--- config.mk ---
export PLATFORM = asap7
export DESIGN_NAME = lut_stream_reader
export DESIGN_NICKNAME = d
export VERILOG_FILES = /design/src/rtl/lut_reader_pkg.sv /design/src/rtl/lut_reader_fifo.sv /design/src/rtl/lut_stream_reader.sv
export SDC_FILE = /design/constraint.sdc
export NUM_CORES = 1
export LEC_CHECK = 0
export BUFFER_PORTS_ARGS = -buffer_cell BUFx2_ASAP7_75t_R
export CORE_MARGIN = 1
export CORE_UTILIZATION = 45
export CORNER = TC
export DETAILED_ROUTE_END_ITERATION = 16
export PLACE_DENSITY = 0.71
export RECOVER_POWER = 100
export SLEW_MARGIN = 20
export SYNTH_ARGS = -nofsm -noshare
export SYNTH_HDL_FRONTEND = slang
export SYNTH_HIERARCHICAL = 1
export SYNTH_MINIMUM_KEEP_SIZE = 0
export SYNTH_SLANG_ARGS = --single-unit
--- constraint.sdc ---
# times in ps, capacitances in fF
create_clock -name clk -period 670 [get_ports clk]
set_clock_uncertainty 20 [all_clocks]
set_input_delay 33.5 -clock clk [delete_from_list [all_inputs] [get_ports clk]]
set_output_delay 33.5 -clock clk [all_outputs]
set_load 0.5 [all_outputs]
--- src/rtl/lut_reader_pkg.sv ---
// Shared types and constants for the LUT stream reader.
package lut_reader_pkg;

  typedef enum logic [1:0] {
    IDLE  = 2'd0,
    ISSUE = 2'd1,
    DRAIN = 2'd2
  } state_t;

  // Supported ROM read latencies: plain array, or array with output register.
  localparam int RD_LAT_NOREG = 1;
  localparam int RD_LAT_OREG  = 2;

  // Reads in flight occupy RD_LATENCY+1 tag stages, so the counter spans 0..RD_LATENCY+1.
  function automatic int inflight_width(input int rd_latency);
    return $clog2(rd_latency + 2);
  endfunction

endpackage

--- src/rtl/lut_reader_fifo.sv ---
// Output buffer: storage array plus a registered head word that drives the stream.
// count tracks words held in the storage array only; the head register is a
// separate stage, refilled from storage whenever it is empty or being popped.
module lut_reader_fifo #(
  parameter int DATA_WIDTH = 8,
  parameter int DEPTH      = 4
) (
  input  logic                    clk,
  input  logic                    rst,
  input  logic                    push,
  input  logic [DATA_WIDTH-1:0]   push_data,
  input  logic                    push_last,
  input  logic                    pop,
  output logic [DATA_WIDTH-1:0]   out_data,
  output logic                    out_last,
  output logic                    out_valid,
  output logic [$clog2(DEPTH):0]  count,
  output logic                    take
);

  localparam int PW = $clog2(DEPTH);
  localparam int CW = PW + 1;

  logic [DATA_WIDTH:0] mem [DEPTH];
  logic [PW-1:0]       wr_ptr, rd_ptr;

  // Move a word from storage into the head register when the head is free.
  assign take = (count != '0) && (!out_valid || pop);

  // Storage array write; contents need no reset since count gates every read.
  always_ff @(posedge clk) begin
    if (push) mem[wr_ptr] <= {push_last, push_data};
  end

  // Pointers and occupancy; the caller guarantees no push into a full array.
  always_ff @(posedge clk or posedge rst) begin
    if (rst) begin
      wr_ptr <= '0;
      rd_ptr <= '0;
      count  <= '0;
    end else begin
      if (push) wr_ptr <= wr_ptr + 1'b1;
      if (take) rd_ptr <= rd_ptr + 1'b1;
      count <= count + CW'(push) - CW'(take);
    end
  end

  // Head register: data holds while stalled, last is cleared when emptied.
  always_ff @(posedge clk or posedge rst) begin
    if (rst) begin
      out_data  <= '0;
      out_last  <= 1'b0;
      out_valid <= 1'b0;
    end else if (take) begin
      {out_last, out_data} <= mem[rd_ptr];
      out_valid            <= 1'b1;
    end else if (pop) begin
      out_last  <= 1'b0;
      out_valid <= 1'b0;
    end
  end

endmodule

--- src/rtl/lut_stream_reader.sv ---
// Walks a contiguous ROM window, absorbs the ROM read latency and presents the
// words as a valid/ready stream with a last marker. RD_LATENCY must be 1 or 2.
module lut_stream_reader
  import lut_reader_pkg::*;
#(
  parameter int ADDR_WIDTH = 10,
  parameter int DATA_WIDTH = 8,
  parameter int RD_LATENCY = RD_LAT_NOREG,
  parameter int FIFO_DEPTH = 4
) (
  input  logic                  clk,
  input  logic                  rst,
  input  logic                  start,
  input  logic [ADDR_WIDTH-1:0] base_addr,
  input  logic [ADDR_WIDTH:0]   length,
  output logic                  busy,
  output logic                  done,
  output logic [ADDR_WIDTH-1:0] rom_addr,
  input  logic [DATA_WIDTH-1:0] rom_rd_data,
  output logic [DATA_WIDTH-1:0] m_data,
  output logic                  m_valid,
  input  logic                  m_ready,
  output logic                  m_last
);

  localparam int IFW  = inflight_width(RD_LATENCY);
  localparam int CNTW = $clog2(FIFO_DEPTH) + 1;
  localparam int CRW  = ((IFW > CNTW) ? IFW : CNTW) + 1;
  localparam logic [ADDR_WIDTH:0] LEN_ONE = (ADDR_WIDTH+1)'(1);

  state_t                state, state_nxt;
  logic [ADDR_WIDTH-1:0] next_addr, issue_addr;
  logic [ADDR_WIDTH:0]   remaining, issue_rem;
  logic [RD_LATENCY:0]   tag_sr, last_sr;
  logic [IFW-1:0]        inflight;
  logic [CNTW-1:0]       fifo_count;
  logic                  fifo_take, pop, last_hs, write, credit_ok;
  logic                  accept, issue, issue_last, zero_done;

  assign accept  = (state == IDLE) && start && (length != '0);
  assign pop     = m_valid & m_ready;
  assign last_hs = pop & m_last;
  assign write   = tag_sr[RD_LATENCY];

  // A head refill in this cycle frees a storage slot, so it counts as credit.
  assign credit_ok = (CRW'(inflight) + CRW'(fifo_count) - CRW'(fifo_take)) < CRW'(FIFO_DEPTH);

  // The accepting cycle issues the base address itself; later issues use the counters.
  assign issue_addr = (state == IDLE) ? base_addr : next_addr;
  assign issue_rem  = (state == IDLE) ? length : remaining;

  // FSM state register.
  always_ff @(posedge clk or posedge rst) begin
    if (rst) state <= IDLE;
    else     state <= state_nxt;
  end

  // FSM next-state: a one-word window skips straight to DRAIN.
  always_comb begin
    state_nxt = state;
    case (state)
      IDLE:    if (accept) state_nxt = (length == LEN_ONE) ? DRAIN : ISSUE;
      ISSUE:   if (issue && remaining == LEN_ONE) state_nxt = DRAIN;
      DRAIN:   if (last_hs) state_nxt = IDLE;
      default: state_nxt = IDLE;
    endcase
  end

  // FSM outputs: issue strobe, its last flag, status.
  always_comb begin
    issue      = 1'b0;
    issue_last = 1'b0;
    case (state)
      IDLE: begin
        issue      = accept;
        issue_last = (length == LEN_ONE);
      end
      ISSUE: begin
        issue      = credit_ok;
        issue_last = (remaining == LEN_ONE);
      end
      default: ;
    endcase
    busy = (state != IDLE);
    done = zero_done | ((state == DRAIN) & last_hs);
  end

  // Address/remaining counters, latency tag pipeline and in-flight count.
  always_ff @(posedge clk or posedge rst) begin
    if (rst) begin
      rom_addr  <= '0;
      next_addr <= '0;
      remaining <= '0;
      tag_sr    <= '0;
      last_sr   <= '0;
      inflight  <= '0;
      zero_done <= 1'b0;
    end else begin
      zero_done <= (state == IDLE) && start && (length == '0);
      if (issue) begin
        rom_addr  <= issue_addr;
        next_addr <= issue_addr + 1'b1;
        remaining <= issue_rem - 1'b1;
      end
      tag_sr   <= {tag_sr[RD_LATENCY-1:0], issue};
      last_sr  <= {last_sr[RD_LATENCY-1:0], issue & issue_last};
      inflight <= inflight + IFW'(issue) - IFW'(write);
    end
  end

  lut_reader_fifo #(
    .DATA_WIDTH(DATA_WIDTH),
    .DEPTH     (FIFO_DEPTH)
  ) u_fifo (
    .clk      (clk),
    .rst      (rst),
    .push     (write),
    .push_data(rom_rd_data),
    .push_last(last_sr[RD_LATENCY]),
    .pop      (pop),
    .out_data (m_data),
    .out_last (m_last),
    .out_valid(m_valid),
    .count    (fifo_count),
    .take     (fifo_take)
  );

endmodule
# After elaboration in Yosys (flattened, before gate mapping)
# Memory sizes are Yosys's and may differ from the RTL's.
# Index checks and enable logic that the tools add are counted.
[totals] ff_bits=57 latchBits=0 ramBits=36 romBits=0 inputBits=33 out_inout_bits=22 wordCells=66 n_memories=1
[memory_table] name="u_fifo.mem" words=4 word_bits=9 rd=1 rd_clocked_by_memory_dff=0 write_ports=1 line="lut_reader_fifo.sv:24" text="logic [DATA_WIDTH:0] mem [DEPTH];"
[classes] addsub=10 mul=0 n_div=0 magnitude_cmp=1 n_eq_ne=7 n_shift=0 mux=14 bitwise_logic=5 reduce_logical=14
[ops] cell="$eq A11 B1 Y1 const B" n=2
[ops] cell="$logic_not A11 Y1" n=1
[ops] cell="$mux W11" n=1
[ops] cell="$reduce_bool A11 Y1" n=1
[ops] cell="$sub A11 B1 Y11 const B" n=1
[ops] cell="$add A10 B1 Y10 const B" n=1
[ops] cell="$mux W10" n=1
[ops] cell="$mux W2" n=4
[ops] cell="$ne A2 B2 Y1 const B" n=3
[ops] cell="$pmux W2 S3" n=1
[ops] cell="$logic_and A1 B1 Y1" n=5
[ops] cell="$mux W1" n=5
[ops] cell="$add A2 B1 Y2 const B" n=2
[ops] cell="$add A2 B3 Y4" n=1
[ops] cell="$and A1 B1 Y1" n=4
[ops] cell="$lt A4 B3 Y1 const B" n=1
[ops] cell="$pmux W1 S2" n=2
[ops] cell="$reduce_bool A2 Y1" n=2
[ops] cell="$sub A4 B1 Y4" n=1
[ops] cell="$add A3 B1 Y3" n=1
[ops] cell="$reduce_and A3 Y1" n=1
[ops] cell="$reduce_bool A3 Y1" n=1
[ops] cell="$sub A3 B1 Y3" n=1
[ops] cell="$add A2 B1 Y2" n=1
[ops] cell="other kinds (7)" n=7

# Logic depth before layout (Yosys ltp)
# Gate-level depths: netlist (run 1).
[depth] word_depth=9 depth_mapped=15 mapped_depth_nobuf=13

# Modules after synthesis
# Netlist (run 1), hierarchy kept.
[modules_own_cells] mod="lut_stream_reader" n_inst=1 cells_per_inst=284 area_each_um2=38.812 seq_area_each_um2=15.163
[modules_own_cells] mod="lut_reader_fifo" n_inst=1 cells_per_inst=273 area_each_um2=37.106 seq_area_each_um2=16.942

# Least setup slack after synthesis (run 1)
# No wires, ideal clock.
[synth_timing] kind="reg2reg" startpoint="reg u_fifo.out_valid" endpoint="reg remaining[9]" setup_time_ps=27.9 t_arrival_ps=445.0 t_required_ps=622.1 setup_slack_ps=177.0 stages_incl_launch_ff=15 n_path_buf=2 period_less_slack_ps=493.0 path_cell_list="DFFASRHQNx1 -> INVx1 -> AND2x2 -> OR2x2 -> NAND2x1 -> BUFx3 -> INVx1 -> INVx1 -> OR4x1 -> AO33x2 -> AOI221x1 -> INVx1 -> BUFx2 -> OA211x2 -> OAI21x1"
[synth_between] elab_chain_len=6 elab_cells_between_ends=7 cone_classes="add/sub: 1; order compare: 1; mux: 1; bitwise: 1; reduce/logical: 3"
[synth_rtl] element="start, declared" line="lut_reader_fifo.sv:16" text="output logic out_valid,"
[synth_rtl] element="start signal, assigned" line="lut_reader_fifo.sv:53" text="out_valid <= 1'b0;"
[synth_rtl] element="start signal, assigned" line="lut_reader_fifo.sv:56" text="out_valid <= 1'b1;"
[synth_rtl] element="start signal, assigned" line="lut_reader_fifo.sv:59" text="out_valid <= 1'b0;"
[synth_rtl] element="$and A1 B1 Y1" line="lut_stream_reader.sv:41" text="assign pop = m_valid & m_ready;"
[synth_rtl] element="named net pop" line="lut_stream_reader.sv:37" text="logic fifo_take, pop, last_hs, write, credit_ok;"
[synth_rtl] element="$logic_or A1 B1 Y1" line="lut_reader_fifo.sv:28" text="assign take = (count != '0) && (!out_valid || pop);"
[synth_rtl] element="$logic_and A1 B1 Y1" line="lut_reader_fifo.sv:28"
[synth_rtl] element="named net fifo_take" line="lut_stream_reader.sv:37"
[synth_rtl] element="$sub A4 B1 Y4" line="lut_stream_reader.sv:46" text="assign credit_ok = (CRW'(inflight) + CRW'(fifo_count) - CRW'(fifo_take)) < CRW'(FIFO_DEPTH);"
[synth_rtl] element="$lt A4 B3 Y1" line="lut_stream_reader.sv:46"
[synth_rtl] element="$pmux W1 S2" line="lut_stream_reader.sv:73" text="case (state)"
[synth_rtl] element="end signal, assigned" line="lut_stream_reader.sv:103" text="remaining <= issue_rem - 1'b1;"
[synth_rtl] element="end, declared" line="lut_stream_reader.sv:33" text="logic [ADDR_WIDTH:0] remaining, issue_rem;"
# The timed path passes the listed nets, and every way through them passes these cells.
# A chain may end at the register's enable or synchronous reset.

# Final worst setup path (run 1)
[layout_timing] startpoint="reg u_fifo.out_valid" endpoint="reg rom_addr[5]"
[layout_between] elab_chain_len=6 elab_cells_between_ends=7 cone_classes="add/sub: 1; order compare: 1; mux: 1; bitwise: 1; reduce/logical: 3"
[layout_rtl] element="$and A1 B1 Y1" line="lut_stream_reader.sv:41"
[layout_rtl] element="named net pop" line="lut_stream_reader.sv:37"
[layout_rtl] element="$logic_or A1 B1 Y1" line="lut_reader_fifo.sv:28"
[layout_rtl] element="$logic_and A1 B1 Y1" line="lut_reader_fifo.sv:28"
[layout_rtl] element="named net fifo_take" line="lut_stream_reader.sv:37"
[layout_rtl] element="$sub A4 B1 Y4" line="lut_stream_reader.sv:46"
[layout_rtl] element="$lt A4 B3 Y1" line="lut_stream_reader.sv:46"
[layout_rtl] element="$pmux W1 S2" line="lut_stream_reader.sv:73"
[layout_rtl] element="end signal, assigned" line="lut_stream_reader.sv:101" text="rom_addr <= issue_addr;"
[layout_rtl] element="end, declared" line="lut_stream_reader.sv:18" text="output logic [ADDR_WIDTH-1:0] rom_addr,"
# The timed path passes the listed nets, and every way through them passes these cells.

==> results.ini, run 1 <==
[power_and_ir_drop]
power.density_mw_per_mm2 = 11400
p_leak_uw = 0.0596
ir_worst_vdd_uv = 2600
power_uw = 1010

[floorplanning]
dieArea_sq_um = 225
start_util_pct = 46.2
core-area_sq_um = 164
rows = 47
io_pins = 55
die_x_microns = 15.0
die_height_microns = 15.0

[timing]
post-route-period-util_pct = 87.5
rsz0062_at_grt = false
finalHoldViolCount = 0
holdWs_ps = 3.56
slew_viol_final = 0
worst_slack_ps = 83.5
finalSetupTns_ps = 0
max_freq_mhz = 1710
max_slew_margin_pct = 29.0
setup_viol = 0
worst_pin_slew_ps = 227
period_needed_ps = 587

[final_layout]
multi_input_area_sq_um = 37.1
ff_latch_area_sq_um = 32.1
fin_area_sq_um = 88.1
final_common_cell = BUFx2
fillers = 840
most-common-layout-cells = BUFx2 (99), INVx1 (84), DFFASRHQNx1 (57), TIEHIx1 (57), AO21x1 (49)
drive_gt1_share_pct = 34.4
layout.nets = 726
area_growth_syn_to_layout_pct = 16.1
diodes = 0

[critical_path]
cp-startpoint = u_fifo/out_valid
r2r_cells = 12
rrSetupSlack_ps = 83
arrival_ps = 619
cp_cell_sequence = INVx1 > AND2x2 > OR2x2 > NAND2x1 > INVx1 > OR4x1 > AO33x2 > AOI221x1 > INVx1 > BUFx2 > NAND2x1 > OA21x2
cpMostUsedCell = INVx1
required_ps = 702
worstSetupPathType = flip-flop to flip-flop
slowest_delay_ps = 76
crit_end = rom_addr[5]
slowest_stage = DFFASRHQNx1
worstSetupStartpointType = flip-flop
crit-reg2reg-capture = rom_addr[5]
cp_top_family = simple AND/OR/NAND/NOR gates
path_max_fanout = 24
cp-end-kind = flip-flop
critPathBufInv = 4
cp_num_cells = 12
r2r_start = u_fifo/out_valid

[route]
routedWlPerCell_microns = 1.81
postRouteAntennaNets = 0
drc = 0
first_pass_iters = 4
vias = 5418
via_per_inst = 6.85
drt_iter0_drc = 161
routed_wl_microns = 1430

[cts]
cts_tree = done
clock_path_buffers = 2
clkSinkCount = 93
clk_pin_slew_ps = 32
clk_latency_ps = 68
cts.repair.resized = 0
cts_buffers = 9
htreeDepth = 3
cts-root-buf = BUFx4

[global_route]
m2_usage_pct = 19.2
grt_pass1_vias = 4997
grt_max_degree = 41
top_usage_layer = M2
grt_use_total_pct = 7.89
gr-usage-m3_pct = 14.8
m4_usage_pct = 2.03
grt_pass1_wl_microns = 2350
overflow = 0

[synth]
netlist-cell-type-count = 41
yosysSeqAreaShare_pct = 42.3
ys_seq_elements = 93
yosysWarnings = 33
avgSynthCellArea_sq_um = 0.136
synthFlopType = DFFASRHQNx1
syn_area_sq_um = 75.9
netlist_instances = 557
ys_async_sr_fraction_pct = 61.3

[place]
hpwl_microns = 1000
place.gp.congestion = 0.576
dp_slack_ps = 102
placed_cell_area_sq_um = 82.6
port_buffers = 54

[flow_run]
drv_cap = 0

[worst_hold_path]
hp-class = input pin to flip-flop

[outcome]
status = finished, final reports clean

==> power breakdown <==
group | total, uW | switching (uW) | internal [uW] | leakage, uW
combinational | 537 | 263 | 274 | 0.0389
sequential | 364 | 70.2 | 294 | 0.0184
clock | 105 | 66.7 | 38.0 | 0.00234
==> timing repair <==
action	CTS	global route
hold buffers	37	4
setup buffers	0	0
endpoints found under the hold margin	110	4
==> state kept, by name (all words and copies together) (netlist names) <==
register / count
state: 2
next_addr: 10
u_fifo/out_data: 8
u_fifo/count: 3
rom_addr: 10
last_sr: 2
u_fifo/mem: 36
u_fifo/out_last: 1
inflight: 2
remaining: 11
u_fifo/out_valid: 1
zero_done: 1
u_fifo/wr_ptr: 2
tag_sr: 2
u_fifo/rd_ptr: 2
==> kinds of logic after synthesis <==
kind of cell | synth area share (%)
flops | 42.3
buf+inv | 8.70
fa+ha+maj | 0.269
xor+xnor | 4.65
other cells | 0.115
simple gates | 19.8
compound gates | 24.2
==> synth_stat cells (2+ instances only) <==
cell type	number	share of area, %
INVx1	83	4.8
AND5x1	2	0.31
XNOR2x2	18	3.8
NAND2x1	43	5.0
AOI21x1	11	1.7
TIEHIx1	2	0.12
XOR2x2	4	0.85
AND3x1	16	1.8
OR4x1	13	1.7
OR2x2	11	1.3
BUFx6f	6	1.2
BUFx3	3	0.35
NOR2x1	25	2.9
OR3x1	19	2.2
AND2x2	6	0.69
OA211x2	26	4.0
OAI22x1	4	0.77
AND4x1	17	2.3
BUFx2	22	2.1
OA31x2	9	2.6
DFFASRHQNx1	57	28
AO21x1	49	5.6
NAND3x1	5	1.1
OAI21x1	10	1.5
OA21x2	43	5.8
DFFHQNx1	36	14
AOI211x1	3	0.69
==> metrics by stage <==
step,util (%),std cells
2_1_floorplan,-,612
3_3_place_gp,50.2,734
3_5_place_dp,50.2,734
4_1_cts,53.5,787
5_1_grt,53.6,791
6_report,53.6,791
==> final cells by class <==
class	count	share of cell area [%]
multi-input combinational	346	42.1
sequential	93	36.4
timing repair buffer	101	8.39
inverter	84	4.17
tap	94	3.11
tie	57	2.83
clock inverter	6	1.75
clock buffer	10	1.27
==> worst min-delay path by stage <==
| stage | slack, ps | cells past startpoint | start | end |
|---|---|---|---|---|
| finish | 4 | 4 | rom_rd_data[0] | u_fifo/mem[0][0] |
| global placement | 27 | 1 | tag_sr[0] | tag_sr[1] |
| detailed placement | 27 | 1 | last_sr[0] | last_sr[1] |
| global route | 0.6 | 4 | rom_rd_data[0] | u_fifo/mem[0][0] |
| CTS | 0.3 | 4 | rom_rd_data[1] | u_fifo/mem[0][1] |
| floorplan | 15 | 1 | start | zero_done |
==> layer usage <==
metal,vias to the layer above,wire (microns)
M7,-,0
M6,0,0
M5,0,51
M4,45,129
M3,304,670
M2,2977,578
M1,2092,-
==> worst min-delay path: stages <==
cell and delay [ps]:
BUFx2 15, BUFx2 20, BUFx2 21, AO21x1 20
Note: power is estimated with default switching activity, not from simulation.
==> run 2, diff against run 1 <==
--- a/config.mk
+++ b/config.mk
@@ -7,5 +7,4 @@
 export LEC_CHECK = 0
 export BUFFER_PORTS_ARGS = -buffer_cell BUFx2_ASAP7_75t_R
-export CORE_MARGIN = 1
 export CORE_UTILIZATION = 45
 export CORNER = TC
@@ -13,4 +12,5 @@
 export PLACE_DENSITY = 0.71
 export RECOVER_POWER = 100
+export SKIP_CTS_REPAIR_TIMING = 1
 export SLEW_MARGIN = 20
 export SYNTH_ARGS = -nofsm -noshare
==> constraint.sdc (replaced) <==
# times in ps, capacitances in fF
create_clock -name clk -period 670 [get_ports clk]
set_clock_uncertainty 20 [all_clocks]
set_input_delay 100.5 -clock clk [delete_from_list [all_inputs] [get_ports clk]]
set_output_delay 100.5 -clock clk [all_outputs]
set_load 0.5 [all_outputs]
==> run 2 against run 1 <==
  * Fmax fell by 3.1%
  * Clock-buffer cell count is the same
  * Clock power shrank 8%
  * Combinational power fell by 2%
  * Critical endpoint is now remaining[9]
  * Highest routed layer unchanged
==> results.ini, run 2 (synthesis gave the netlist of run 1 again) <==
[critical_path]
path_max_fanout = 29  ; +21%
worstSetupStartpointType = flip-flop
worstSetupPathType = flip-flop to flip-flop
cp-startpoint = state[0]
cp-end-kind = flip-flop
r2r_start = state[0]
cpMostUsedCell = OR3x1
required_ps = 698  ; -4 ps
cp_top_family = simple AND/OR/NAND/NOR gates
critPathBufInv = 1  ; -3
cp_cell_sequence = AND2x2 > INVx1 > OR3x1 > AO22x2 > OR4x2 > OR3x1 > OA211x2 > OAI21x1
slowest_stage = DFFASRHQNx1
slowest_delay_ps = 120  ; +45 ps
arrival_ps = 634  ; +15 ps

[power_and_ir_drop]
clock_power_share_pct = 9.7  ; -0.7 points
seqPwrFrac_pct = 37.2  ; +1.0 points
p_int_uw = 595  ; -1.7%
p_leak_uw = 0.0564  ; -5.4%
power.density_mw_per_mm2 = 11800  ; +3.0%
swShare_pct = 39.9  ; +0.15 points
p_comb_share_pct = 53.1  ; -0.3 points
power_uw = 991  ; -1.5%
ir_worst_vdd_uv = 3210  ; +23%
power_switching_uw = 396  ; -1.1%

[route]
routed_wl_microns = 1400  ; -2.3%
m3_length_microns = 651  ; -2.8%
postRouteAntennaNets = 0  ; unchanged
drc = 0  ; unchanged
first_pass_iters = 3  ; -1
routedWlPerCell_microns = 1.87  ; +3.2%
drt_iter0_drc = 125  ; -22%
via_per_inst = 6.93  ; +1.1%
vias = 5187  ; -4.3%
m2_length_microns = 581  ; +0.52%
wl_m4_microns = 122  ; -5.4%

[outcome]
status = finished, final reports clean

[global_route]
grt_use_total_pct = 7.71  ; -0.18 points
m2_usage_pct = 19.3  ; +0.094 points
grt_pass1_vias = 4709  ; -5.8%
top_usage_layer = M2
gr-usage-m3_pct = 14.0  ; -0.81 points
grt_pass1_wl_microns = 2300  ; -2.0%
m4_usage_pct = 2.18  ; +0.16 points
grt_max_degree = 41  ; unchanged
overflow = 0  ; unchanged

[final_layout]
drive_gt1_share_pct = 30.2  ; -4.2 points
largest_reg_flops = 36  ; unchanged
diodes = 0  ; unchanged
area_growth_syn_to_layout_pct = 11.0
most-common-layout-cells = INVx1 (84), BUFx2 (58), DFFASRHQNx1 (57), TIEHIx1 (57), AO21x1 (49)
top_regs = u_fifo/mem (36), remaining (11)
final_common_cell = INVx1
final_util_pct = 51.3  ; -2.3 points
top_register = u_fifo/mem
layout.nets = 684  ; -5.8%

[timing]
finalHoldViolCount = 0  ; unchanged
setup_viol = 0  ; unchanged
post-route-period-util_pct = 90.4  ; +2.8 points
worst_pin_slew_ps = 237  ; +9.69 ps
worst_slack_ps = 64.6  ; -18.9 ps
period_needed_ps = 605  ; +18.9 ps
holdWs_ps = 22.8  ; +19.3 ps
finalSetupTns_ps = 0  ; unchanged
slew_viol_final = 0  ; unchanged
max_slew_margin_pct = 26.0  ; -3.0 points
rsz0062_at_grt = false
max_freq_mhz = 1650  ; -3.1%

[cts]
clk_latency_ps = 68  ; about the same
cts-root-buf = BUFx4
clock_path_buffers = 2  ; unchanged
clkSinkCount = 93  ; unchanged
htreeDepth = 3  ; unchanged
clk_pin_slew_ps = 31  ; about the same
cts_tree = done
cts_buffers = 9  ; unchanged

[place]
hpwl_microns = 993  ; -0.88%
port_buffers = 54  ; unchanged
dp_slack_ps = 90.1  ; -12.4 ps
place.gp.congestion = 0.557  ; -3.4%

[floorplanning]
start_util_pct = 46.2  ; unchanged
io_pins = 55  ; unchanged
die_x_microns = 15.0  ; unchanged
core-area_sq_um = 164  ; unchanged
rows = 47  ; unchanged
die_height_microns = 15.0  ; unchanged
dieArea_sq_um = 225  ; unchanged

[worst_hold_path]
hp-class = flip-flop to flip-flop
worstHoldStart = tag_sr[0]

[flow_run]
drv_cap = 0  ; unchanged

run 2: changes by cell type in the layout (fill, tap and decap cells not counted):
cell          previous run  this run
CKINVDCx6p67             2         1
CKINVDCx8                1         0
INVx4                    0         1
INVx5                    2         0
BUFx10                   1         0
INVx6                    0         4
BUFx2                   99        58
CKINVDCx5p33             1         0
run 2: per-stage QoR:
stage                     instances  instance area [sq um]
final                           749                   84.3
after global routing            749                   84.3
after CTS                       749                   84.5
after detailed placement        733                   82.6
after global placement          733                   82.6
after floorplan                 612                   78.3
run 2: routing by layer:
layer,share of wire [%],up-vias
M7,0,-
M4,8.7,43
M2,42,2858
M6,0,0
M1,-,2008
M3,47,278
M5,3.0,0
run 2: layout make-up:
cell class / count / area, sq um
fillers: 854 / 80.2
multi-input cells: 346 / 37.1
flip-flops and latches: 93 / 32.1
repair buffers: 59 / 4.33
inverters: 84 / 3.67
well taps: 94 / 2.74
tie cells: 57 / 2.49
clock buffers: 10 / 0.991
clock inverters: 6 / 0.904
run 2: worst paths after layout:
check                                   end  slack (ps)  depth (start not counted)
max                            remaining[9]          65                          8
min                               tag_sr[1]          23                          1
max reg2reg                    remaining[9]          65                          8
min reg2reg                       tag_sr[1]          23                          1
max in group asynchronous      remaining[3]         520                          3
min in group asynchronous  u_fifo/out_valid          43                          2
run 2: power by group through the flow:
stage | Combinational, uW | Clock [uW] | Sequential, uW
after floorplan | 499 | 0 | 352
after global placement | 520 | 0 | 374
after detailed placement | 527 | 0 | 375
after CTS | 529 | 97.5 | 369
after global routing | 554 | 102 | 375
final | 526 | 96.2 | 369
==> run 3, diff against run 2 <==
RECOVER_POWER = 25   (was 100)
==> run 3 against run 2 <==
  * Worst hold slack improved by 0.69 ps
  * Cell count is the same
  * Combinational power hardly changed
  * Routed wire length rose by 0.14%
  * Largest cell class unchanged
  * Clock-buffer cell count stayed put
  * Non-clock buffer count stayed put
==> results.ini, run 3 (synthesis gave the netlist of run 1 again) <==
[outcome]
status = finished, final reports clean

[floorplanning]
io_pins = 55  ; unchanged
rows = 47  ; unchanged
die_x_microns = 15.0  ; unchanged
core-area_sq_um = 164  ; unchanged
dieArea_sq_um = 225  ; unchanged
die_height_microns = 15.0  ; unchanged
start_util_pct = 46.2  ; unchanged

[power_and_ir_drop]
ir_worst_vdd_uv = 3220  ; +0.36%
power_uw = 993  ; +0.24%
p_leak_uw = 0.0567  ; +0.56%
power.density_mw_per_mm2 = 11800  ; about the same

[worst_hold_path]
hp-class = flip-flop to flip-flop

[route]
routed_wl_microns = 1400  ; +0.14%
first_pass_iters = 4  ; +1
postRouteAntennaNets = 0  ; unchanged
routedWlPerCell_microns = 1.87  ; +0.14%
drt_iter0_drc = 128  ; +2.4%
drc = 0  ; unchanged
vias = 5172  ; -0.29%
via_per_inst = 6.91  ; -0.29%

[final_layout]
layout.nets = 684  ; unchanged
most-common-layout-cells = INVx1 (83), DFFASRHQNx1 (57), TIEHIx1 (57), BUFx2 (56), AO21x1 (49)
top_regs = u_fifo/mem (36), remaining (11)
fin_area_sq_um = 84.5  ; +0.19%
top_register = u_fifo/mem
final_common_cell = INVx1
diodes = 0  ; unchanged
largest_reg_flops = 36  ; unchanged
area_growth_syn_to_layout_pct = 11.3
drive_gt1_share_pct = 30.4  ; +0.15 points

[critical_path]
arrival_ps = 591  ; -43 ps
cp_cell_sequence = INVx1 > AND2x2 > OR2x2 > NAND2x1 > INVx1 > OR4x1 > AO33x2 > AOI221x1 > INVx1 > BUFx6f > OA211x2 > OAI22x1
path_max_fanout = 21  ; -28%
cpMostUsedCell = INVx1
cp-end-kind = flip-flop
required_ps = 697  ; -2 ps
worstSetupStartpointType = flip-flop
slowest_stage = DFFASRHQNx1
worstSetupPathType = flip-flop to flip-flop
slowest_delay_ps = 74  ; -46 ps

[cts]
clk_latency_ps = 68  ; about the same
clk_pin_slew_ps = 30  ; about the same
cts_buffers = 9  ; unchanged
clkSinkCount = 93  ; unchanged
cts-root-buf = BUFx4
htreeDepth = 3  ; unchanged
clock_path_buffers = 2  ; unchanged
cts_tree = done

[timing]
worst_pin_slew_ps = 216  ; -21.0 ps
period_needed_ps = 564  ; -41.2 ps
setup_viol = 0  ; unchanged
worst_slack_ps = 106  ; +41.2 ps
max_freq_mhz = 1770  ; +7.3%
max_slew_margin_pct = 32.5  ; +6.6 points
finalSetupTns_ps = 0  ; unchanged
rsz0062_at_grt = false
finalHoldViolCount = 0  ; unchanged
post-route-period-util_pct = 84.2  ; -6.1 points
slew_viol_final = 0  ; unchanged

[global_route]
grt_pass1_wl_microns = 2300  ; unchanged
m4_usage_pct = 2.18  ; unchanged
gr-usage-m3_pct = 14.0  ; unchanged
grt_pass1_vias = 4709  ; unchanged
grt_max_degree = 41  ; unchanged
m2_usage_pct = 19.3  ; unchanged
overflow = 0  ; unchanged
grt_use_total_pct = 7.71  ; unchanged
top_usage_layer = M2

[place]
port_buffers = 54  ; unchanged
placed_cell_area_sq_um = 82.6  ; unchanged
hpwl_microns = 993  ; unchanged
place.gp.congestion = 0.557  ; unchanged
dp_slack_ps = 90.1  ; unchanged

[flow_run]
drv_cap = 0  ; unchanged

run 3: cell types whose count changed in the layout (fill, tap and decap cells not counted):
cell,change
AND2x2,-1
AND2x4,+1
BUFx2,-2
BUFx3,+1
BUFx6f,+1
INVx1,-1
INVx2,+1
run 3: worst max-delay path, delay by kind of cell (launching register included):
kind | cells | cell delay [ps]
buffers and inverters | 4 | 145
and+or+nand+nor | 4 | 174
AOI/OAI and AO/OA | 4 | 123
DFF | 1 | 74
run 3: power breakdown:
group	total, uW	switching, uW	internal (uW)
combinational	528	257	270
sequential	369	75.5	294
clock	96.1	63.8	32.3
run 3: per-layer routing:
metal / wire length [microns] / up-vias
M6: 3 / 2
M2: 583 / 2839
M3: 650 / 278
M4: 117 / 41
M5: 42 / 4
M1: - / 2008
M7: 0 / -
run 3: path summary, 6_finish.rpt:
path	from	endpoint	slack, ps	depth (start not counted)
max in group asynchronous	rst	rom_addr[6]	518	3
setup reg to reg	u_fifo/out_valid	next_addr[9]	106	12
hold reg to reg	last_sr[0]	last_sr[1]	24	1
hold / removal	last_sr[0]	last_sr[1]	24	1
min in group asynchronous	rst	u_fifo/out_last	43	2
setup / recovery	u_fifo/out_valid	next_addr[9]	106	12
run 3: cell type report:
| class | instances | area (sq um) |
|---|---|---|
| Fill cell | 852 | 80.0 |
| Timing Repair Buffer | 59 | 4.42 |
| Clock inverter | 6 | 0.904 |
| Clock buffer | 10 | 0.991 |
| Tie cell | 57 | 2.49 |
| Tap cell | 94 | 2.74 |
| Inverter | 84 | 3.69 |
| Sequential cell | 93 | 32.1 |
| Multi-Input combinational cell | 346 | 37.1 |
run 3: stage by stage:
stage / std cells / hold slack [ps] / utilization [%]
5_1_grt: 749 / 23.0 / 51.4
3_3_place_gp: 733 / 26.9 / 50.2
6_report: 749 / 23.5 / 51.4
3_5_place_dp: 733 / 27.8 / 50.2
2_1_floorplan: 612 / 26.6 / -
4_1_cts: 749 / 23.5 / 51.4
